**src/rtl/sm_dot_accum_pkg.sv**
```systemverilog
// Shared constants and the stage-1 pipeline record for sm_dot_accum.
// The S1 record width is fixed by DW_DEF, so the top must be built with DW == DW_DEF.
package sm_dot_pkg;

  localparam int DW_DEF = 9;
  localparam int AW_DEF = 32;
  localparam int CW_DEF = 16;
  localparam int PW     = 2 * DW_DEF - 1;

  typedef struct packed {
    logic [PW-1:0] p;
    logic          s;
    logic          last;
    logic          valid;
  } s1_rec_t;

endpackage

```
**src/rtl/sm_dot_accum_if.sv**
```systemverilog
// Operand-in / result-out stream bundle for sm_dot_accum.
interface sm_dot_accum_if #(
  parameter int DW = 9,
  parameter int AW = 32,
  parameter int CW = 16
);

  logic          in_valid;
  logic          in_ready;
  logic [DW-1:0] in_a;
  logic [DW-1:0] in_b;
  logic          in_last;
  logic          out_valid;
  logic          out_ready;
  logic [AW-1:0] out_data;
  logic [CW-1:0] out_count;
  logic          out_sat;

  modport master (
    output in_valid, in_a, in_b, in_last, out_ready,
    input  in_ready, out_valid, out_data, out_count, out_sat
  );

  modport slave (
    input  in_valid, in_a, in_b, in_last, out_ready,
    output in_ready, out_valid, out_data, out_count, out_sat
  );

endinterface

```
**src/rtl/sm_twos_convert.sv**
```systemverilog
// Sign plus unsigned magnitude to sign-extended AW-bit two's complement.
module sm_twos_convert #(
  parameter int PW = 17,
  parameter int AW = 32
) (
  input  logic                 s_i,
  input  logic [PW-1:0]        p_i,
  output logic signed [AW-1:0] v_o
);

  logic signed [AW-1:0] mag;

  assign mag = {{(AW-PW){1'b0}}, p_i};
  assign v_o = s_i ? -mag : mag;

endmodule

```
**src/rtl/sm_dot_accum.sv**
```systemverilog
// Streaming sign-magnitude dot-product accumulator, one signed sum per group.
// Define SM_DOT_ACC_SAT_EN to clamp every add and report a sticky per-group out_sat.
module sm_dot_accum
  import sm_dot_pkg::*;
#(
  parameter int DW = DW_DEF,
  parameter int AW = AW_DEF,
  parameter int CW = CW_DEF
) (
  input logic           clk,
  input logic           rst,
  sm_dot_accum_if.slave bus
);

  // Sign bit with zero magnitude encodes the most-negative value -2^(DW-1).
  function automatic logic [PW-1:0] dec_mag(input logic [DW-1:0] x);
    logic [PW-1:0] m;
    if (x[DW-1] && (x[DW-2:0] == '0)) m = {{(PW-DW){1'b0}}, 1'b1, {(DW-1){1'b0}}};
    else                               m = {{(PW-DW+1){1'b0}}, x[DW-2:0]};
    return m;
  endfunction

`ifdef SM_DOT_ACC_SAT_EN
  // Returns {clamped, result}; overflow shows as disagreement of the two top bits.
  function automatic logic [AW:0] sat_add(input logic signed [AW-1:0] a,
                                          input logic signed [AW-1:0] b);
    logic signed [AW:0] wide;
    logic [AW:0]        r;
    wide = {a[AW-1], a} + {b[AW-1], b};
    if (wide[AW] != wide[AW-1])
      r = {1'b1, wide[AW], {(AW-1){~wide[AW]}}};
    else
      r = {1'b0, wide[AW-1:0]};
    return r;
  endfunction
`endif

  logic                 stall;
  logic [PW-1:0]        ma, mb;
  s1_rec_t              s1_d, s1_q;
  logic signed [AW-1:0] v;
  logic signed [AW-1:0] sum;
  logic signed [AW-1:0] acc_d, acc_q;
  logic [CW-1:0]        cnt_d, cnt_q;
  logic                 out_valid_d, out_valid_q;
  logic [AW-1:0]        out_data_d, out_data_q;
  logic [CW-1:0]        out_count_d, out_count_q;

  assign stall        = out_valid_q && !bus.out_ready;
  assign bus.in_ready = !stall;

  // Stage 1: magnitude product and product sign
  assign ma = dec_mag(bus.in_a);
  assign mb = dec_mag(bus.in_b);

  always_comb begin
    s1_d       = s1_q;
    s1_d.p     = ma * mb;
    s1_d.s     = bus.in_a[DW-1] ^ bus.in_b[DW-1];
    s1_d.last  = bus.in_last;
    s1_d.valid = bus.in_valid;
  end

  always_ff @(posedge clk) begin
    if (rst)         s1_q.valid <= 1'b0;
    else if (!stall) s1_q       <= s1_d;
  end

  // Stage 2: restore two's complement, accumulate, emit on last
  sm_twos_convert #(.PW(PW), .AW(AW)) u_cvt (
    .s_i (s1_q.s),
    .p_i (s1_q.p),
    .v_o (v)
  );

`ifdef SM_DOT_ACC_SAT_EN
  logic clamp;
  logic sat_d, sat_q;
  logic out_sat_d, out_sat_q;

  assign {clamp, sum} = sat_add(acc_q, v);
  assign bus.out_sat  = out_sat_q;

  always_comb begin
    sat_d     = sat_q;
    out_sat_d = out_sat_q;
    if (!stall && s1_q.valid) begin
      if (s1_q.last) begin
        out_sat_d = sat_q | clamp;
        sat_d     = 1'b0;
      end else begin
        sat_d     = sat_q | clamp;
      end
    end
  end

  always_ff @(posedge clk) begin
    if (rst) begin
      sat_q     <= 1'b0;
      out_sat_q <= 1'b0;
    end else begin
      sat_q     <= sat_d;
      out_sat_q <= out_sat_d;
    end
  end
`else
  assign sum         = acc_q + v;
  assign bus.out_sat = 1'b0;
`endif

  always_comb begin
    acc_d       = acc_q;
    cnt_d       = cnt_q;
    out_valid_d = out_valid_q;
    out_data_d  = out_data_q;
    out_count_d = out_count_q;
    if (!stall) begin
      // Not stalled means any held result is being accepted this cycle.
      out_valid_d = 1'b0;
      if (s1_q.valid) begin
        if (s1_q.last) begin
          out_data_d  = sum;
          out_count_d = cnt_q + CW'(1);
          out_valid_d = 1'b1;
          acc_d       = '0;
          cnt_d       = '0;
        end else begin
          acc_d       = sum;
          cnt_d       = cnt_q + CW'(1);
        end
      end
    end
  end

  always_ff @(posedge clk) begin
    if (rst) begin
      acc_q       <= '0;
      cnt_q       <= '0;
      out_valid_q <= 1'b0;
      out_data_q  <= '0;
      out_count_q <= '0;
    end else begin
      acc_q       <= acc_d;
      cnt_q       <= cnt_d;
      out_valid_q <= out_valid_d;
      out_data_q  <= out_data_d;
      out_count_q <= out_count_d;
    end
  end

  assign bus.out_valid = out_valid_q;
  assign bus.out_data  = out_data_q;
  assign bus.out_count = out_count_q;

endmodule

```
**src/flat_wrapper.sv**
```systemverilog
// flat-port wrapper written by rule: the top's interface ports become plain ports
module sm_dot_accum_flat import sm_dot_pkg::*;
#(
  parameter int DW = DW_DEF,
  parameter int AW = AW_DEF,
  parameter int CW = CW_DEF
)
  (clk, rst, bus_in_valid, bus_in_a, bus_in_b, bus_in_last, bus_out_ready, bus_in_ready, bus_out_valid, bus_out_data, bus_out_count, bus_out_sat);
  sm_dot_accum_if #(.DW(DW), .AW(AW), .CW(CW)) bus_i ();
  input logic clk;
  input logic rst;
  input wire logic [$bits(bus_i.in_valid)-1:0] bus_in_valid;
  input wire logic [$bits(bus_i.in_a)-1:0] bus_in_a;
  input wire logic [$bits(bus_i.in_b)-1:0] bus_in_b;
  input wire logic [$bits(bus_i.in_last)-1:0] bus_in_last;
  input wire logic [$bits(bus_i.out_ready)-1:0] bus_out_ready;
  output wire logic [$bits(bus_i.in_ready)-1:0] bus_in_ready;
  output wire logic [$bits(bus_i.out_valid)-1:0] bus_out_valid;
  output wire logic [$bits(bus_i.out_data)-1:0] bus_out_data;
  output wire logic [$bits(bus_i.out_count)-1:0] bus_out_count;
  output wire logic [$bits(bus_i.out_sat)-1:0] bus_out_sat;
  assign bus_i.in_valid = bus_in_valid;
  assign bus_i.in_a = bus_in_a;
  assign bus_i.in_b = bus_in_b;
  assign bus_i.in_last = bus_in_last;
  assign bus_i.out_ready = bus_out_ready;
  assign bus_in_ready = bus_i.in_ready;
  assign bus_out_valid = bus_i.out_valid;
  assign bus_out_data = bus_i.out_data;
  assign bus_out_count = bus_i.out_count;
  assign bus_out_sat = bus_i.out_sat;
  sm_dot_accum #(.DW(DW), .AW(AW), .CW(CW)) u_core (.clk(clk), .rst(rst), .bus(bus_i));
endmodule
```
**config.mk**
```make
export PLATFORM = ihp-sg13g2
export DESIGN_NAME = sm_dot_accum_flat
export DESIGN_NICKNAME = d
export VERILOG_FILES = /design/src/rtl/sm_dot_accum_pkg.sv /design/src/rtl/sm_dot_accum_if.sv /design/src/rtl/sm_twos_convert.sv /design/src/rtl/sm_dot_accum.sv /design/src/flat_wrapper.sv
export SDC_FILE = /design/constraint.sdc
export NUM_CORES = 1
export LEC_CHECK = 0
export ABC_AREA = 1
export BUFFER_PORTS_ARGS = -buffer_cell sg13g2_buf_2
export CAP_MARGIN = 25
export CORE_MARGIN = 17
export CORE_UTILIZATION = 60
export DETAILED_ROUTE_END_ITERATION = 8
export PLACE_DENSITY = 0.78
export SLEW_MARGIN = 20
export SYNTH_ARGS = -nofsm -noshare
export SYNTH_HDL_FRONTEND = slang
export SYNTH_HIERARCHICAL = 1
export SYNTH_SLANG_ARGS = --single-unit
```
**constraint.sdc**
```tcl
create_clock -name clk -period 4.3 [get_ports clk]
set_input_delay 0.645 -clock clk [delete_from_list [all_inputs] [get_ports clk]]
set_output_delay 0.645 -clock clk [all_outputs]
set_load 0.03 [all_outputs]
```
# Word-level counts from Yosys, hierarchy flattened
# Index checks and enable logic that the tools add are counted.
totals:
  wordCells: 33
  reg_bits: 117
  output_inout_bits: 51
classes:
  n_reduce_logical: 10
  mul: 1
  n_mux: 7
  bitwise: 3
  add_sub_neg: 3
ops:
  columns: ["operator", "count"]
  rows:
  - ["32-bit 2-to-1 mux", 2]
  - ["32-bit adder", 1]
  - ["17-bit negation with 32-bit output", 1]
  - ["9-bit 2-to-1 mux", 2]
  - ["9-bit by 9-bit multiplier with 17-bit output", 1]
  - ["16-bit by 1-bit adder with 16-bit output, second input constant", 1]
  - ["8-bit zero test", 2]
  - ["16-bit 2-to-1 mux", 1]
  - ["2-bit AND reduction", 2]
  - ["1-bit logical AND", 3]
  - ["3-bit AND reduction", 1]
  - ["1-bit zero test", 2]
  - ["1-bit 2-to-1 mux", 2]
  - ["1-bit NOT", 2]
  - ["1-bit bitwise XOR", 1]

# Longest topological paths before layout
# Gate-level depths: netlist of the first run.
logic_depth:
  word_depth: 4
  ltp_mapped: 41
  mapped_depth_nobuf: 41

# Cells and area by module
# Netlist of the first run, hierarchy kept.
by_module_without_submodules:
  columns: ["module", "n_inst", "area_each_um2", "cells_each"]
  rows:
  - ["sm_dot_accum", 1, 15242.3, 1187]
  - ["sm_twos_convert", 1, 734.8, 81]

# Least setup slack after synthesis of the first run
# Ideal clock, no wire load.
synth_path:
  kind: "input -> register"
  startpoint: "input bus_in_b[4]"
  endpoint: "register u_core/s1_q[17] in the netlist's numbering"
  path_stages: 26
  required_time_ns: 4.173
  slack_ns: 1.380
  path_buffers: 1
  setup_time_ns: 0.127
  t_arrival_ns: 2.793
  cell_sequence: "buf_16 > nor2_2 > nand3b_1 > nor3_2 > nand2_2 > o21ai_1 > xnor2_1 > xnor2_1 > xnor2_1 > xnor2_1 > xor2_1 > xnor2_1 > xnor2_1 > or2_2 > nand2_2 > nand2_2 > nand2_2 > nand2_2 > nand2_2 > a21oi_2 > nand2_2 > nand3_1 > nand2_2 > nand2_2 > nand2_2 > o21ai_1"
synth_between:
  elab_chain_cells: 4
synth_lines:
  columns: ["element", "line_no", "rtl"]
  rows:
  - ["from (decl)", "flat_wrapper.sv:14", "input wire logic [$bits(bus_i.in_b)-1:0] bus_in_b;"]
  - ["8-bit zero test", "sm_dot_accum.sv:18", "if (x[DW-1] && (x[DW-2:0] == '0)) m = {{(PW-DW){1'b0}}, 1'b1, {(DW-1){1'b0}}};"]
  - ["1-bit logical AND", "sm_dot_accum.sv:18", null]
  - ["9-bit 2-to-1 mux (*)", "sm_dot_accum.sv:18", null]
  - ["9-bit by 9-bit multiplier with 17-bit output (*)", "sm_dot_accum.sv:58", "s1_d.p = ma * mb;"]
  - ["to (decl)", "sm_dot_accum.sv:40", "s1_rec_t s1_d, s1_q;"]
# Mark *: on every way between the ends. The rest lies on a longest branch, timed or not.
# A chain may end at the register's enable or synchronous reset.

# Final worst setup path of the first run
layout_path:
  startpoint: "register u_core/s1_q[3] in the netlist's numbering"
  endpoint: "register u_core.acc_q[31]"
layout_between:
  elab_chain_cells: 4
layout_lines:
  columns: ["element", "line_no", "rtl"]
  rows:
  - ["17-bit negation with 32-bit output", "sm_twos_convert.sv:14", "assign v_o = s_i ? -mag : mag;"]
  - ["32-bit 2-to-1 mux", "sm_twos_convert.sv:14", null]
  - ["via u_core.v[9]", "sm_dot_accum.sv:41", "logic signed [AW-1:0] v;"]
  - ["32-bit adder", "sm_dot_accum.sv:107", "assign sum = acc_q + v;"]
  - ["32-bit 2-to-1 mux", "sm_dot_accum.sv:121", "if (s1_q.last) begin"]
  - ["to (signal assigned)", "sm_dot_accum.sv:137", "acc_q <= '0;"]
  - ["to (signal assigned)", "sm_dot_accum.sv:143", "acc_q <= acc_d;"]
  - ["to (decl)", "sm_dot_accum.sv:43", "logic signed [AW-1:0] acc_d, acc_q;"]
# The timed path passes the listed nets, and every way through them passes these cells.

==> impl_metrics.csv, run 1 <==
group,metric,value,unit
run_status,status,"finished with violations",
run_status,violations,"max-fanout violations",
global_route,grtUsagemetal4,0.262,%
synthesis,syn-cell-area,16000,µm²
placement,dp.cells,1451,
route,dr.pass1.iters,5,
min_path,whs_path_depth,2,
sta,max_freq,306,MHz
sta,rsz0062_at_grt,"no",
placement,routabilityCongestion,0.532,
synthesis,ys_ff_latch,117,
clock_tree,holdBufCountCts,0,
setup_path,worstSetupStartpointType,"flip-flop",
route,wl_metal2,14.4,mm
route,routed_wl,26.6,mm
cells_and_area,fillers,1237,
floorplan,rows,42,
synthesis,yosysTopAreaCell,"dfrbpq_1",
synthesis,yosys-top-cells-area,"dfrbpq_1 (36%), nand2_1 (12%), a21oi_1 (8.1%), xnor2_1 (8.0%), xor2_1 (6.5%)",
route,wl_metal3,11.2,mm
global_route,grt_usage,9.37,%
synthesis,yosys_warnings,5,
clock_tree,clk_path_buf_depth,3,
sta,tns,0,ns
global_route,grt_overflow_total,0,
synthesis,yosysSeqAreaShare,35.9,%
sta,period_share,75.9,%
clock_tree,cts_tree,"built",
floorplan,ios,74,
floorplan,die_w,197,µm
synthesis,yosys-top-cells-count,"nand2_1 (262), inv_1 (158), a21oi_1 (143)",
pwr,peakVddDrop,6500,µV
synthesis,postSynthCellCount,1268,
setup_path,crit_top_cell,"nand2_1",
clock_tree,cts_resized,0,
global_route,grt_pass1_wl,44.9,mm
route,vias_per_cell,5.27,
setup_path,end_kind,"flip-flop",
cells_and_area,nets,1525,
global_route,antenna_found_initial,0,
floorplan,core,25800,µm²
flow_run,maxCapViolations,0,
sta,finalHoldViolCount,0,
floorplan,die_area,38900,µm²
cells_and_area,regArea,5730,µm²
setup_path,cpPeakStageDelay,0.23,ns
clock_tree,cts.sinks,117,
synthesis,synth.most_common_cell,"nand2_1",
sta,fanout_violations,1,
clock_tree,htree_levels,5,
route,drcViolationCount,0,
global_route,grtUsagemetal3,14.5,%
global_route,grt_max_degree,17,
synthesis,synth_cell_type_count,36,
cells_and_area,fin_cells,1511,
global_route,use_metal2,23.8,%
cells_and_area,area_delta_synth_final,18.1,%
floorplan,nWellTaps,0,
floorplan,initial_core_util,61.8,%
route,ant_nets,0,
global_route,top_usage_layer,"Metal2",
sta,setup_viol,0,
global_route,grt_pass1_vias,7925,
sta,slew_violations,0,
synthesis,syn_avg_cell_area,12.6,µm²
setup_path,cp_slowest_cell,"dfrbpq_1",
clock_tree,cts_made_buffers,49,
min_path,hold_class,"reg2reg",
clock_tree,root_buffer,"buf_8",
cells_and_area,drive_gt1_share,9.60,%
setup_path,arrival,3.50,ns
synthesis,synth_top_cell_area_share,35.9,%
floorplan,dieHeight,197,µm
route,drt_iter0_markers,384,
setup_path,path_class,"reg2reg",
pwr,power.leakage,546,nW
setup_path,cp_max_fo,5,
sta,finClkSkew,0.0150,ns
cells_and_area,n_antenna_cell,0,
clock_tree,cts_setup_buffers,0,
sta,max-slew-margin-rel,88.7,%
pwr,power_density,225,nW/µm²
sta,worst_pin_slew,0.283,ns
sta,finalCriticalPeriod,3.26,ns
route,wl_metal4,934,µm
cells_and_area,multiInputGateArea,8720,µm²
setup_path,cp.required,4.54,ns
synthesis,synth_flop_cell,"dfrbpq_1",
route,via_count,7957,
clock_tree,clock_latency,0.37,ns
placement,portBuffers,72,
setup_path,rr_worst_depth,38,
clock_tree,cts.clk_slew.worst_paths,0.02,ns
placement,dp_hpwl,20.9,mm
route,wire_per_inst,17.6,µm
[layout make-up]
| class | instances | share of cell area [%] |
|---|---|---|
| timing repair buffer | 136 | 5.92 |
| clock inverter | 11 | 0.317 |
| inverter | 160 | 4.69 |
| multi-input combinational | 920 | 46.2 |
| sequential | 117 | 30.4 |
| clock buffer | 49 | 7.97 |
| tie | 118 | 4.54 |
[final timing paths]
| kind | startpoint | slack (ns) | to |
|---|---|---|---|
| min | u_core/s1_q[17] | 0.29 | u_core/s1_q[17] |
| min reg2reg | u_core/s1_q[17] | 0.29 | u_core/s1_q[17] |
| max reg2reg | u_core/s1_q[3] | 1.04 | u_core/acc_q[31] |
| max | u_core/s1_q[3] | 1.04 | u_core/acc_q[31] |
[registers in the layout (all words and copies together) (netlist names)]
signal                cells
u_core/acc_q             32
u_core/bus.out_count     16
u_core/bus.out_data      32
u_core/bus.out_valid      1
u_core/cnt_q             16
u_core/s1_q              20
[placed cells by master, fill, tap and decap left out, types with 23 or more instances in the layout]
cell / instances
a21oi_1: 143
buf_1: 64
buf_2: 72
buf_8: 33
dfrbpq_1: 117
inv_1: 169
nand2_1: 262
nand2b_1: 29
nor2_1: 104
o21ai_1: 78
or2_1: 23
tiehi: 117
xnor2_1: 88
xor2_1: 72
[metal layers]
metal / share of wire [%] / vias up
Metal5: 0.12 / -
Metal4: 3.5 / 6
Metal3: 42 / 182
Metal2: 54 / 3360
Metal1: - / 4409
[cell families (layout without fill, tap and decap cells)]
| group | Yosys count | after routing | synth area share [%] |
|---|---|---|---|
| flip-flops | 117 | 117 | 35.9 |
| AND/OR/NAND/NOR | 510 | 510 | 25.3 |
| AO/OA/AOI/OAI | 249 | 249 | 14.7 |
| other | 2 | 118 | 0.0908 |
| buffers and inverters | 229 | 356 | 9.47 |
| multiplexers | 1 | 1 | 0.114 |
| XOR/XNOR | 160 | 160 | 14.5 |
[through the flow]
stage	cell area, µm²	hold slack [ns]	total power [W]	utilization (%)	worst slack (ns)
after global routing	18900	0.306	0.00447	73.1	0.628
after CTS	18900	0.293	0.00427	73.1	1.03
after global placement	17300	0.277	0.00269	67.0	1.08
after floorplan	16800	0.266	0.00254	-	1.38
final	18900	0.293	0.00425	73.1	1.04
after detailed placement	17300	0.285	0.00272	67.0	0.966
[worst max-delay path, delay by kind of cell (launching register included)]
kind | cells | cell delay, ns
DFF | 1 | 0.23
and+or+nand+nor | 33 | 2.42
AOI/OAI and AO/OA | 2 | 0.24
xor gates and xnor gates | 1 | 0.13
buffers and inverters | 2 | 0.12
[report_power, final]
group	switching, W	internal (W)	total (W)
Sequential	0.0000594	0.00163	0.00169
Combinational	0.000593	0.000430	0.00102
Clock	0.000431	0.00111	0.00154
(Power assumes the default switching activity.)
==> inputs of run 2 (changes only) <==
--- a/config.mk
+++ b/config.mk
@@ -9,9 +9,9 @@
 export BUFFER_PORTS_ARGS = -buffer_cell sg13g2_buf_2
 export CAP_MARGIN = 25
 export CORE_MARGIN = 17
-export CORE_UTILIZATION = 60
+export CORE_UTILIZATION = 56
 export DETAILED_ROUTE_END_ITERATION = 8
-export PLACE_DENSITY = 0.78
+export PLACE_DENSITY = 0.76
 export SLEW_MARGIN = 20
 export SYNTH_ARGS = -nofsm -noshare
 export SYNTH_HDL_FRONTEND = slang
==> constraint.sdc (replaced) <==
create_clock -name clk -period 2.9 [get_ports clk]
set_input_delay 0.435 -clock clk [delete_from_list [all_inputs] [get_ports clk]]
set_output_delay 0.435 -clock clk [all_outputs]
set_load 0.03 [all_outputs]
==> run 2 against run 1 <==
The run ends with max-fanout violations, negative setup slack unresolved. Maximum frequency grew 11%. Sequential share of layout area is 1.4 points lower. Die area up 5.9%. Worst setup slack got worse by 1.1 ns. Clock power rose by 49%. Critical path depth shrank 2. Cell count is 5.5% higher. Critical endpoint is now u_core/acc_q[30]. Largest cell class unchanged. Highest routed layer unchanged.
==> impl_metrics.csv, run 2 (synthesis results as in run 1) <==
group,metric,value,unit
pwr,power.leakage,636,nW
global_route,antenna_found_initial,0,
global_route,grt_overflow_total,0,
clock_tree,holdBufCountCts,0,
clock_tree,htree_levels,5,
cells_and_area,fillers,1340,
placement,portBuffers,72,
route,wire_per_inst,18.7,µm
global_route,use_metal2,24.8,%
floorplan,die_w,203,µm
sta,slew_violations,0,
clock_tree,clock_latency,0.37,ns
setup_path,cp_max_fo,3,
sta,max-slew-margin-rel,84.5,%
floorplan,rows,44,
sta,holdWs,0.243,ns
setup_path,path_class,"reg2reg",
route,wl_metal2,16.4,mm
sta,setup_viol,5,
clock_tree,cts.clk_slew.worst_paths,0.02,ns
sta,worst_pin_slew,0.388,ns
setup_path,worstSetupStartpointType,"flip-flop",
run_status,violations,"max-fanout violations, negative setup slack",
clock_tree,root_buffer,"buf_8",
setup_path,arrival,3.19,ns
cells_and_area,drive_gt1_share,14.9,%
min_path,hold_class,"in2reg",
sta,fanout_violations,1,
pwr,power_density,333,nW/µm²
min_path,whs_path_depth,2,
clock_tree,cts_made_buffers,49,
run_status,status,"finished with violations",
floorplan,nWellTaps,0,
placement,dp_hpwl,21.6,mm
route,wl_metal4,1.77,mm
setup_path,cpPeakStageDelay,0.19,ns
setup_path,cp.required,3.14,ns
route,dr.pass1.iters,5,
route,drt_iter0_markers,603,
flow_run,maxCapViolations,0,
global_route,grtUsagemetal3,13.6,%
global_route,grt_pass1_wl,47.6,mm
cells_and_area,nets,1608,
global_route,grt_max_degree,17,
sta,finalHoldViolCount,0,
setup_path,crit_top_cell,"nand2_2",
floorplan,dieHeight,203,µm
route,vias_per_cell,5.33,
global_route,top_usage_layer,"Metal2",
floorplan,ios,74,
pwr,finalPower,0.00661,W
global_route,grtUsagemetal4,0.615,%
sta,period_share,102,%
floorplan,core,28000,µm²
cells_and_area,final_cell_mix,"nand2_1 (221), inv_1 (165), buf_1 (133)",
sta,finalCriticalPeriod,2.95,ns
route,routed_wl,29.7,mm
cells_and_area,n_antenna_cell,0,
setup_path,end_kind,"flip-flop",
cells_and_area,final_common_cell,"nand2_1",
pwr,peakVddDrop,8400,µV
floorplan,die_area,41200,µm²
clock_tree,cts.sinks,117,
floorplan,initial_core_util,57.0,%
setup_path,cp_slowest_cell,"dfrbpq_2",
clock_tree,cts_tree,"built",
sta,finClkSkew,0.0215,ns
sta,rsz0062_at_grt,"yes",
global_route,grt_usage,9.40,%
route,wl_metal3,11.6,mm
route,drcViolationCount,0,
global_route,grt_pass1_vias,8364,
route,ant_nets,0,
clock_tree,clk_path_buf_depth,3,
placement,routabilityCongestion,0.506,
setup_path,rr_worst_depth,36,
route,via_count,8502,
sta,max_freq,339,MHz
sta,worst_slack,-0.0485,ns
cells_and_area,area_delta_synth_final,24.2,%
[run 2: timing repair]
action,4_1_cts,5_1_grt
cloned,0,0
setup endpoints to repair,6,27
pin swaps,9,39
setup buffers,32,27
resized for setup,14,71
[run 2: path summary, 6_finish.rpt]
kind,from,end,slack [ns]
max,u_core/s1_q[4],u_core/acc_q[30],-0.05
min,rst,u_core/bus.out_valid,0.24
max reg2reg,u_core/s1_q[4],u_core/acc_q[30],-0.05
min reg2reg,u_core/s1_q[17],u_core/s1_q[17],0.29
[run 2: report_power, final]
group	internal, W	switching [W]
clock	0.00164	0.000645
combinational	0.000781	0.00103
sequential	0.00242	0.0000905
total	0.00484	0.00177
[run 2: stage by stage]
stage	TNS, ns	area, µm²	utilization [%]	cells	setup slack [ns]
finish	-0.108	19800	70.8	1594	-0.0485
floorplan	0	16800	-	1384	0.190
global placement	0	17600	62.6	1481	0.0426
detailed placement	-0.192	17600	62.6	1481	-0.0520
CTS	-0.000232	19400	69.2	1573	-0.000232
global route	-2.18	19800	70.8	1594	-0.284
[run 2: layer usage]
layer | vias up | share of wire, %
Metal1 | 4573 | -
Metal2 | 3642 | 55
Metal3 | 285 | 39
Metal4 | 2 | 5.9
Metal5 | - | 0.0067
[run 2: critical path: cells and delay by family (launching register included)]
| family | cells | cell delay [ns] |
|---|---|---|
| simple gates | 31 | 2.09 |
| buf+inv | 3 | 0.32 |
| flops | 1 | 0.19 |
| xor+xnor | 1 | 0.15 |
| compound gates | 1 | 0.09 |
[run 2: final cells by class]
| type | count | area [µm²] | share of cell area [%] |
|---|---|---|---|
| timing repair buffer | 219 | 1790 | 9.00 |
| clock buffer | 49 | 1500 | 7.58 |
| multi-input combinational | 920 | 9000 | 45.4 |
| sequential | 117 | 5740 | 28.9 |
| clock inverter | 11 | 59.9 | 0.302 |
| tie | 118 | 856 | 4.32 |
| inverter | 160 | 893 | 4.50 |
